===== src/rtl/riscv_mem_arb.sv =====
// -----------------------------------------------------------------------------
// riscv_mem_arb
//
// Purpose:
//   Arbitrates a RISC-V core's instruction-fetch port and its load/store port
//   onto one shared single-port memory bus. Only one access is in flight at a
//   time. A 3-state FSM (IDLE / INST / DATA) takes a registered grant in IDLE
//   and latches the winner's address, write enable and write data. It then
//   presents a request to memory until either mem_ack_i or a wait-cycle
//   timeout ends the access.
//
// Configuration macro:
//   RISCV_ARB_RR_EN  - defined  : round-robin arbitration between the two
//                                 requesters (1-bit last-grant pointer).
//                      undefined: fixed priority, data port wins over fetch.
//
// Parameters:
//   AW       address width
//   DW       data width
//   TIMEOUT  wait cycles allowed before an access is aborted (0 = never)
//
// Ports:
//   clk           clock, rising edge
//   rst           asynchronous active-low reset
//   inst_req_i    fetch request (held until inst_ack_o)
//   inst_addr_i   fetch address
//   inst_ack_o    fetch complete, one-cycle pulse
//   inst_o        fetched word, valid with inst_ack_o
//   data_req_i    load/store request (held until data_ack_o)
//   data_we_i     1 = store, 0 = load
//   data_addr_i   load/store address
//   data_wdata_i  store data
//   data_ack_o    load/store complete, one-cycle pulse
//   data_o        load data, valid with data_ack_o
//   mem_req_o     request to shared memory
//   mem_we_o      write enable to shared memory
//   mem_addr_o    shared memory address
//   mem_wdata_o   shared memory write data
//   mem_ack_i     memory done, one-cycle pulse
//   mem_rdata_i   memory read data, valid with mem_ack_i
//   err_o         timeout abort, one-cycle pulse
// -----------------------------------------------------------------------------
module riscv_mem_arb #(
    parameter int AW      = 32,
    parameter int DW      = 32,
    parameter int TIMEOUT = 255
) (
    input  logic          clk,
    input  logic          rst,

    input  logic          inst_req_i,
    input  logic [AW-1:0] inst_addr_i,
    output logic          inst_ack_o,
    output logic [DW-1:0] inst_o,

    input  logic          data_req_i,
    input  logic          data_we_i,
    input  logic [AW-1:0] data_addr_i,
    input  logic [DW-1:0] data_wdata_i,
    output logic          data_ack_o,
    output logic [DW-1:0] data_o,

    output logic          mem_req_o,
    output logic          mem_we_o,
    output logic [AW-1:0] mem_addr_o,
    output logic [DW-1:0] mem_wdata_o,
    input  logic          mem_ack_i,
    input  logic [DW-1:0] mem_rdata_i,

    output logic          err_o
);

    typedef enum logic [1:0] {
        IDLE = 2'd0,
        INST = 2'd1,
        DATA = 2'd2
    } state_t;

    localparam logic [15:0] TIMEOUT_CNT = 16'(TIMEOUT);
    localparam bit          TIMEOUT_EN  = (TIMEOUT != 0);

    state_t          r_state;
    logic            r_mem_req;
    logic            r_mem_we;
    logic [AW-1:0]   r_addr;
    logic [DW-1:0]   r_wdata;
    logic [15:0]     r_wait_cnt;

    logic            w_busy;
    logic            w_any_req;
    logic            w_grant_data;
    logic            w_timeout;
    logic            w_done;

    assign w_busy    = (r_state != IDLE);
    assign w_any_req = inst_req_i | data_req_i;

    // A real ack in the same cycle the counter hits the limit takes precedence,
    // so the timeout term is qualified with !mem_ack_i.
    assign w_timeout = TIMEOUT_EN && w_busy && !mem_ack_i &&
                       (r_wait_cnt == TIMEOUT_CNT);
    assign w_done    = w_busy && (mem_ack_i || w_timeout);

`ifdef RISCV_ARB_RR_EN
    // r_last_data = 1 when the most recent grant went to the data port.
    // Resets to 0 so that data wins the first contested grant.
    logic r_last_data;

    assign w_grant_data = data_req_i && (!inst_req_i || !r_last_data);

    always_ff @(posedge clk or negedge rst) begin
        if (!rst) begin
            r_last_data <= 1'b0;
        end else if (r_state == IDLE && w_any_req) begin
            r_last_data <= w_grant_data;
        end
    end
`else
    assign w_grant_data = data_req_i;
`endif

    // Grant is taken in IDLE and becomes visible on the bus one edge later.
    // Returning to IDLE after every access guarantees one idle cycle, which
    // lets the requester drop its request before arbitration looks again.
    always_ff @(posedge clk or negedge rst) begin
        if (!rst) begin
            r_state    <= IDLE;
            r_mem_req  <= 1'b0;
            r_mem_we   <= 1'b0;
            r_addr     <= '0;
            r_wdata    <= '0;
            r_wait_cnt <= '0;
        end else begin
            case (r_state)
                IDLE: begin
                    if (w_any_req) begin
                        r_mem_req  <= 1'b1;
                        r_wait_cnt <= '0;
                        if (w_grant_data) begin
                            r_state  <= DATA;
                            r_mem_we <= data_we_i;
                            r_addr   <= data_addr_i;
                            r_wdata  <= data_wdata_i;
                        end else begin
                            r_state  <= INST;
                            r_mem_we <= 1'b0;
                            r_addr   <= inst_addr_i;
                            r_wdata  <= '0;
                        end
                    end
                end
                INST, DATA: begin
                    if (w_done) begin
                        r_state   <= IDLE;
                        r_mem_req <= 1'b0;
                        r_mem_we  <= 1'b0;
                    end else begin
                        r_wait_cnt <= r_wait_cnt + 16'd1;
                    end
                end
                default: begin
                    r_state   <= IDLE;
                    r_mem_req <= 1'b0;
                    r_mem_we  <= 1'b0;
                end
            endcase
        end
    end

    assign mem_req_o   = r_mem_req;
    assign mem_we_o    = r_mem_we;
    assign mem_addr_o  = r_addr;
    assign mem_wdata_o = r_wdata;

    // Acks and read data pass straight through from the memory in the ack
    // cycle. On a timeout mem_ack_i is low, so the returned word is forced to 0.
    assign inst_ack_o  = (r_state == INST) && w_done;
    assign data_ack_o  = (r_state == DATA) && w_done;
    assign inst_o      = ((r_state == INST) && mem_ack_i) ? mem_rdata_i : '0;
    assign data_o      = ((r_state == DATA) && mem_ack_i) ? mem_rdata_i : '0;
    assign err_o       = w_timeout;

endmodule


===== config.mk =====
export PLATFORM = asap7
export DESIGN_NAME = riscv_mem_arb
export DESIGN_NICKNAME = d
export VERILOG_FILES = /design/src/rtl/riscv_mem_arb.sv
export SDC_FILE = /design/constraint.sdc
export NUM_CORES = 1
export LEC_CHECK = 0
export ABC_CLOCK_PERIOD_IN_PS = 380
export BUFFER_PORTS_ARGS = -buffer_cell BUFx4_ASAP7_75t_R
export CORE_ASPECT_RATIO = 0.75
export CORE_MARGIN = 1
export CORE_UTILIZATION = 35
export CORNER = TC
export CTS_CLUSTER_SIZE = 28
export DETAILED_ROUTE_END_ITERATION = 8
export HOLD_SLACK_MARGIN = 3.0
export PLACE_DENSITY = 0.67
export SETUP_SLACK_MARGIN = 10.0
export SYNTH_ARGS = -nofsm -noshare
export SYNTH_HDL_FRONTEND = slang
export SYNTH_SLANG_ARGS = --single-unit

===== constraint.sdc =====
# times in ps, capacitances in fF
create_clock -name clk -period 380 [get_ports clk]
set_clock_uncertainty 5 [all_clocks]
set_input_delay 19 -clock clk [delete_from_list [all_inputs] [get_ports clk]]
set_output_delay 19 -clock clk [all_outputs]
set_load 2 [all_outputs]

Word-level counts from Yosys, hierarchy flattened
Cells that the tools add are included.
{ "totals": {"word_cells": 47, "regBits": 84, "output_inout_bits": 133, "inputBits": 134} }
{ "classes": {"eq_ne": 6, "n_reduce_logical": 16, "bitwise_logic": 1, "addsub": 1, "n_mux": 17} }
{ "op_table": {"columns": ["cell", "n"], "rows": [
  ["$mux 32", 4],
  ["$mux 16", 2],
  ["$pmux 16 s2", 1],
  ["$add 16x1->16 const B", 1],
  ["$eq 16x8->1 const B", 1],
  ["$logic_and 1x1->1", 7],
  ["$mux 2", 3],
  ["$ne 2x2->1 const B", 3],
  ["$mux 1", 4],
  ["$pmux 1 s2", 2],
  ["$pmux 2 s2", 1],
  ["$reduce_and 2->1", 2],
  ["$reduce_bool 2->1", 2],
  ["$reduce_and 3->1", 1],
  ["$eq 2x1->1 const B", 1],
  ["$eq 2x2->1 const B", 1],
  ["$logic_not 2->1", 1],
  ["$reduce_or 2->1", 1],
  ["$logic_not 1->1", 1],
  ["$logic_or 1x1->1", 1],
  ["$or 1x1->1", 1]
]} }

Depth between registers and ports, before layout
Gate-level depths: netlist of run 1.
{ "logic_depth": {"ltp_word": 7, "mapped_depth": 8, "ltp_nobuf": 6} }

Worst setup path before layout of run 1
No wires, ideal clock.
{ "synth_path": {"kind": "register to register", "startpoint": "register r_wait_cnt[3]", "endpoint": "register r_wait_cnt[15]", "setup_slack_ps": 43.6, "required_ps": 348.1, "arrival_ps": 304.5, "path_buffers": 0, "path_stages_with_launch": 6, "synth_period_minus_slack_ps": 336.4, "setup_ps": 26.9, "path_cell_list": "DFFASRHQNx1 -> OR5x1 -> OR5x1 -> OR4x1 -> OR5x1 -> OAI21x1"} }
{ "synth_between": {"elab_chain_cells": 6, "elab_cells_between_ends": 9, "cone_classes": "1 x add/sub; 2 x eq/ne; 2 x mux; 4 x reduce/logical"} }
{ "synth_lines": {"columns": ["item", "line_no", "text"], "rows": [
  ["start: declaration", "87", "logic [15:0] r_wait_cnt;"],
  ["start signal: assignment", "158", "r_wait_cnt <= r_wait_cnt + 16'd1;"],
  ["parallel branches: the longest is 6 deep, another holds $add 16x1->16", null, null]
]} }
Several ways; the timed one is not identified. The select of a mux whose other input is x is not followed.
A chain may end at the register's enable or synchronous reset.

Final worst setup path of run 1
{ "layout_path": {"startpoint": "register r_wait_cnt[4]", "endpoint": "output inst_ack_o"} }
{ "layout_between": {"elab_chain_cells": 5} }
{ "layout_lines": {"columns": ["item", "line_no", "text"], "rows": [
  ["$eq 16x8->1", "101", "(r_wait_cnt == TIMEOUT_CNT);"],
  ["$logic_and 1x1->1", "100", "assign w_timeout = TIMEOUT_EN && w_busy && !mem_ack_i &&"],
  ["$logic_or 1x1->1", "102", "assign w_done = w_busy && (mem_ack_i || w_timeout);"],
  ["$logic_and 1x1->1", "102", null],
  ["$logic_and 1x1->1", "177", "assign inst_ack_o = (r_state == INST) && w_done;"],
  ["end: declaration", "53", "output logic inst_ack_o,"]
]} }
No other way between the ends.

==> flow_summary.json, run 1 <==
{
  "ant_nets": 0,
  "die_h_um": 14.2,
  "rr_startpoint": "r_wait_cnt[4]$_DFFE_PN0P_",
  "rows": 44,
  "p_sw_share_pct": 37.4,
  "clk_pin_slew_worst_paths_ps": 29,
  "antenna_cells": 0,
  "critical_path_class": "reg -> out",
  "status": "complete, no violations",
  "port_buffers": 266,
  "worstSkewPairLatency_ps": 65,
  "worst_ep_required_time_ps": 356,
  "drt-vias-per-instance": 6.17,
  "dieArea_um2": 258,
  "avgSynthCellArea_um2": 0.134,
  "use_m2_pct": 20.2,
  "ys_warn_count": 1,
  "fin_crit_sh_pct": 94.1,
  "wire_per_inst_um": 1.87,
  "postSynthCellCount": 516,
  "drc": 0,
  "startpoint_type": "flip-flop",
  "n_fill_cell": 1017,
  "hold_depth": 4,
  "r2r_cells": 6,
  "die_w_um": 18.2,
  "gr-usage-m4_pct": 4.35,
  "p_clk_share_pct": 12.9,
  "leakage_nw": 98.1,
  "core_area_um2": 192,
  "cts-root-buf": "BUFx4",
  "setup_violations": 0,
  "cts_buffers": 9,
  "pwr-share-seq_pct": 34.1,
  "final_cells": 1085,
  "dp_hpwl_mm": 1.50,
  "hold_viol": 0,
  "nets": 1126,
  "initial_utilization_pct": 36.0,
  "htreeDepth": 3,
  "first_iter_violations": 149,
  "grt_pass1_vias": 6544,
  "switchingPower_uw": 444,
  "cp-end-kind": "primary output",
  "drt_wl_total_mm": 2.02,
  "grt_pass1_wl_mm": 3.14,
  "vias": 6697,
  "power_density_nw_per_um2": 10500,
  "pwr-share-comb_pct": 53.1,
  "synthFlopType": "DFFASRHQNx1",
  "synth-seq-area-share_pct": 46.1,
  "fmax_mhz": 2800,
  "final_common_cell": "BUFx4",
  "finish.instance_area_um2": 113,
  "hp-start": "inst_req_i",
  "maxCapViolCount": 0,
  "top_usage_layer": "M2",
  "clockBufferDepth": 2,
  "track_usage_pct": 9.32,
  "crit_start": "r_wait_cnt[4]$_DFFE_PN0P_",
  "gp_congestion": 0.584,
  "ir_drop_mv": 5.47,
  "period_minus_slack_ps": 358,
  "synth_seq_cells": 84,
  "placed_cell_area_um2": 101,
  "m3_usage_pct": 18.1,
  "clkSinkCount": 84,
  "final_cell_mix": "BUFx4, BUFx2, INVx1",
  "maxSlewViolCount": 0,
  "power.internal_uw": 743,
  "rsz0062_at_grt": "false",
  "cp_max_fo": 5,
  "max-slew-margin-rel_pct": 29.1,
  "grt_max_degree": 84,
  "num_io_pins": 267,
  "async_reset_ff_share_pct": 100,
  "dp_cells": 927,
  "yosysUniqueCellTypes": 30,
  "hold_class": "in -> reg",
  "worst_pin_slew_ps": 227,
  "tritoncts": "done",
  "rrSetupSlack_ps": 38,
  "layout-drive-gt1-share_pct": 56.0,
  "crit_arrival_ps": 334,
  "syn_area_um2": 69.1,
  "first_pass_iters": 4,
  "fin_tns_setup_ps": 0,
  "gr-total-overflow": 0,
  "area_growth_pct": 63.6
}
## cell type report
class                      count  area, um2  share of cell area, %
tie                           84       3.67                   3.25
clock inverter                 6      0.787                  0.697
clock buffer                  10      0.991                  0.877
timing repair buffer         421       38.9                   34.4
tap                           88       2.57                   2.27
inverter                     112       4.96                   4.39
sequential                    84       31.8                   28.2
multi-input combinational    280       29.3                   25.9
## worst max-delay path, stage by stage, from the launching register on
cell and delay (ps):
DFFASRHQNx1 70, OR5x1 56, OR2x2 33, OR3x2 42, NAND2x1 16, AND3x1 25, BUFx4 25
## power by group through the flow
stage               registers, mW  logic [mW]  clock network, mW
detailed placement          0.412       0.590                  0
global route                0.409       0.659              0.163
finish                      0.404       0.630              0.153
floorplan                   0.410       0.341                  0
CTS                         0.405       0.629              0.156
global placement            0.411       0.585                  0
## worst paths after layout
kind	endpoint
setup / recovery	inst_ack_o
hold / removal	r_state[0]$_DFFE_PN0P_
setup reg to reg	r_wait_cnt[15]$_DFFE_PN0P_
hold reg to reg	mem_addr_o[16]$_DFFE_PN0P_
max in group asynchronous	mem_addr_o[26]$_DFFE_PN0P_
min in group asynchronous	mem_addr_o[24]$_DFFE_PN0P_
## sequential cells by signal (all words and copies together) (netlist names)
name and cells:
mem_we_o 1, r_state 2, mem_wdata_o 32, r_wait_cnt 16, mem_req_o 1, mem_addr_o 32
## timing repair
item / 4_1_cts / 5_1_grt
pin swaps: 2 / 0
hold endpoints to repair: 150 / 1
resized for setup: 0 / 0
setup endpoints to repair: 3 / 3
hold buffers: 133 / 1
setup buffers: 4 / 4
## cell families after synthesis
family	Yosys count	share of synthesized area, %
other	1	0.0633
AND/OR/NAND/NOR	143	18.6
adder cells (fa/ha/maj)	1	0.190
AO/OA/AOI/OAI	134	23.2
buffers and inverters	151	11.4
XOR/XNOR	2	0.464
flip-flops	84	46.1
## metal layers
layer	up-vias	routed length (um)
M1	2567	-
M7	-	0
M3	520	922
M5	2	142
M2	3428	689
M6	0	0
M4	180	270
## per-stage QoR
| stage | hold slack (ps) | setup slack [ps] | power, mW | util, % |
|---|---|---|---|---|
| 5_1_grt | 3.54 | 10.5 | 1.23 | 58.9 |
| 2_1_floorplan | -7.16 | 43.6 | 0.750 | - |
| 4_1_cts | 3.85 | 14.1 | 1.19 | 58.7 |
| 3_5_place_dp | 49.6 | 33.9 | 1.00 | 52.5 |
| 3_3_place_gp | 49.5 | 36.2 | 0.996 | 52.5 |
| 6_report | 6.34 | 22.3 | 1.19 | 58.9 |
## Yosys cell counts, drive strengths merged (5+ instances only)
master,instances,share of area (%)
AND2,68,8.6
AND3,7,0.89
AO32,34,5.7
AOI21,36,6.1
BUF,39,4.3
DFFASRHQN,84,46
INV,112,7.2
NAND2,42,5.3
OA211,41,6.9
OAI22,10,2.1
OR3,8,1.1
OR4,5,0.74
OR5,5,0.84
Power figures use the tool's default switching activity.
==> run 2, diff against run 1 <==
--- a/config.mk
+++ b/config.mk
@@ -5,7 +5,7 @@
 export SDC_FILE = /design/constraint.sdc
 export NUM_CORES = 1
 export LEC_CHECK = 0
-export ABC_CLOCK_PERIOD_IN_PS = 380
+export ABC_CLOCK_PERIOD_IN_PS = 400
 export BUFFER_PORTS_ARGS = -buffer_cell BUFx4_ASAP7_75t_R
 export CORE_ASPECT_RATIO = 0.75
 export CORE_MARGIN = 1
==> constraint.sdc (replaced) <==
# times in ps, capacitances in fF
create_clock -name clk -period 400 [get_ports clk]
set_clock_uncertainty 5 [all_clocks]
set_input_delay 20 -clock clk [delete_from_list [all_inputs] [get_ports clk]]
set_output_delay 20 -clock clk [all_outputs]
set_load 2 [all_outputs]
==> run 2 against run 1 <==
- routed wire length down 0.40%
- via count grew 0.69%
- global-route usage grew 0.074 points
- critical path depth unchanged
- non-clock buffer count is 3 lower
- critical path type unchanged
- largest cell class unchanged
==> flow_summary.json, run 2 (synthesis results as in run 1) <==
{
  "critical_path_class": "reg -> out",
  "drt-vias-per-instance": 6.23,
  "vias": 6743,
  "clockBufferDepth": 2,
  "rsz0062_at_grt": "false",
  "fin_crit_sh_pct": 90.6,
  "startpoint_type": "flip-flop",
  "cp_max_fo": 10,
  "dp_cells": 922,
  "num_io_pins": 267,
  "maxSlewViolCount": 0,
  "rows": 44,
  "gp_congestion": 0.578,
  "dp_slack_ps": 49.7,
  "initial_utilization_pct": 36.0,
  "dp_hpwl_mm": 1.51,
  "setup_violations": 0,
  "hold_class": "in -> reg",
  "tritoncts": "done",
  "drc": 0,
  "nets": 1123,
  "antenna_cells": 0,
  "worst_ep_required_time_ps": 375,
  "cp-end-kind": "primary output",
  "cts-root-buf": "BUFx4",
  "maxCapViolCount": 0,
  "max-slew-margin-rel_pct": 28.0,
  "cts_buffers": 9,
  "first_pass_iters": 4,
  "leakage_nw": 97.6,
  "area_growth_pct": 63.3,
  "setup_slack_ps": 37.6,
  "grt_pass1_vias": 6493,
  "dr_wl_m3_um": 910,
  "final_cell_mix": "BUFx4, BUFx2, INVx1",
  "htreeDepth": 3,
  "first_iter_violations": 142,
  "path_cells": "OR5x1, OR2x2, OR3x2, BUFx6f, INVx4, BUFx4",
  "track_usage_pct": 9.39,
  "multi_input_area_um2": 29.3,
  "final_common_cell": "BUFx4",
  "max_stage_delay_ps": 71,
  "worst_pin_slew_ps": 230,
  "drt_wl_total_mm": 2.02,
  "regArea_um2": 31.8,
  "gr-total-overflow": 0,
  "crit_arrival_ps": 337,
  "clkSinkCount": 84,
  "fin_tns_setup_ps": 0,
  "period_minus_slack_ps": 362,
  "wire_per_inst_um": 1.86,
  "worstSkewPairLatency_ps": 65,
  "ant_nets": 0,
  "die_w_um": 18.2,
  "port_buffers": 266,
  "fmax_mhz": 2760,
  "n_fill_cell": 1032,
  "power_density_nw_per_um2": 9980,
  "cpMaxStageDelayCell": "DFFASRHQNx1",
  "core_area_um2": 192,
  "p_total_mw": 1.13,
  "final_cells": 1082,
  "grt_max_degree": 85,
  "status": "complete, no violations",
  "wl_m2_um": 692,
  "dieArea_um2": 258,
  "clk_pin_slew_worst_paths_ps": 28,
  "hold_viol": 0,
  "layout-drive-gt1-share_pct": 55.8,
  "ir_drop_mv": 4.63,
  "wl_m4_um": 262,
  "grt_pass1_wl_mm": 3.15,
  "die_h_um": 14.2
}
[run 2: cell count changes in the layout (fill, tap and decap cells not counted), sizes merged]
| cell | change |
|---|---|
| BUF | -3 |
[run 2: layer usage]
metal | part of all wire [%] | track usage (%)
M4 | 13 | 3.55
M6 | 0 | 0
M7 | 0 | 0
M5 | 7.5 | 3.40
M2 | 34 | 21.4
M3 | 45 | 17.8
[run 2: report_power, final]
part	total (mW)	internal, mW	leakage [nW]	switching (mW)
registers	0.383	0.336	14.2	0.0469
clock network	0.144	0.0517	1.85	0.0924
logic	0.598	0.316	81.6	0.281
total	1.13	0.705	97.6	0.421
[run 2: area by class of cell]
type                            count  area share (%)
Timing Repair Buffer              418            34.3
Sequential cell                    84            28.2
Multi-Input combinational cell    280            26.0
Inverter                          112            4.40
Tie cell                           84            3.26
Tap cell                           88            2.28
Clock buffer                       10           0.879
Clock inverter                      6           0.698
[run 2: repair_timing]
action	in CTS	in global routing
gates resized for setup	0	0
hold endpoints to repair	150	2
setup endpoints to repair	3	2
hold buffers	132	1
pin swaps	1	1
setup buffers	5	6
[run 2: worst paths after layout]
kind                                             from                    endpoint  slack, ps  depth (start not counted)
hold / removal                             data_req_i      r_state[1]$_DFFE_PN0P_          6                          2
setup reg to reg            r_wait_cnt[4]$_DFFE_PN0P_  r_wait_cnt[15]$_DFFE_PN0P_         56                          6
hold reg to reg            mem_addr_o[24]$_DFFE_PN0P_  mem_addr_o[24]$_DFFE_PN0P_         51                          1
max in group asynchronous                         rst  mem_addr_o[27]$_DFFE_PN0P_        302                          4
setup / recovery            r_wait_cnt[4]$_DFFE_PN0P_                       err_o         38                          6
min in group asynchronous                         rst  mem_addr_o[26]$_DFFE_PN0P_         11                          3
[run 2: through the flow]
step / area (um2) / hold slack (ps) / utilization, %
2_1_floorplan: 72.7 / -6.16 / -
3_3_place_gp: 100 / 50.6 / 52.3
3_5_place_dp: 100 / 50.7 / 52.3
4_1_cts: 112 / 3.34 / 58.5
5_1_grt: 113 / 3.16 / 58.8
6_report: 113 / 6.50 / 58.8
[run 2: worst max-delay path: cells and delay by family, from the launching register on]
family | cells | cell delay, ps
and+or+nand+nor | 3 | 131
DFF | 1 | 71
buffers and inverters | 3 | 67
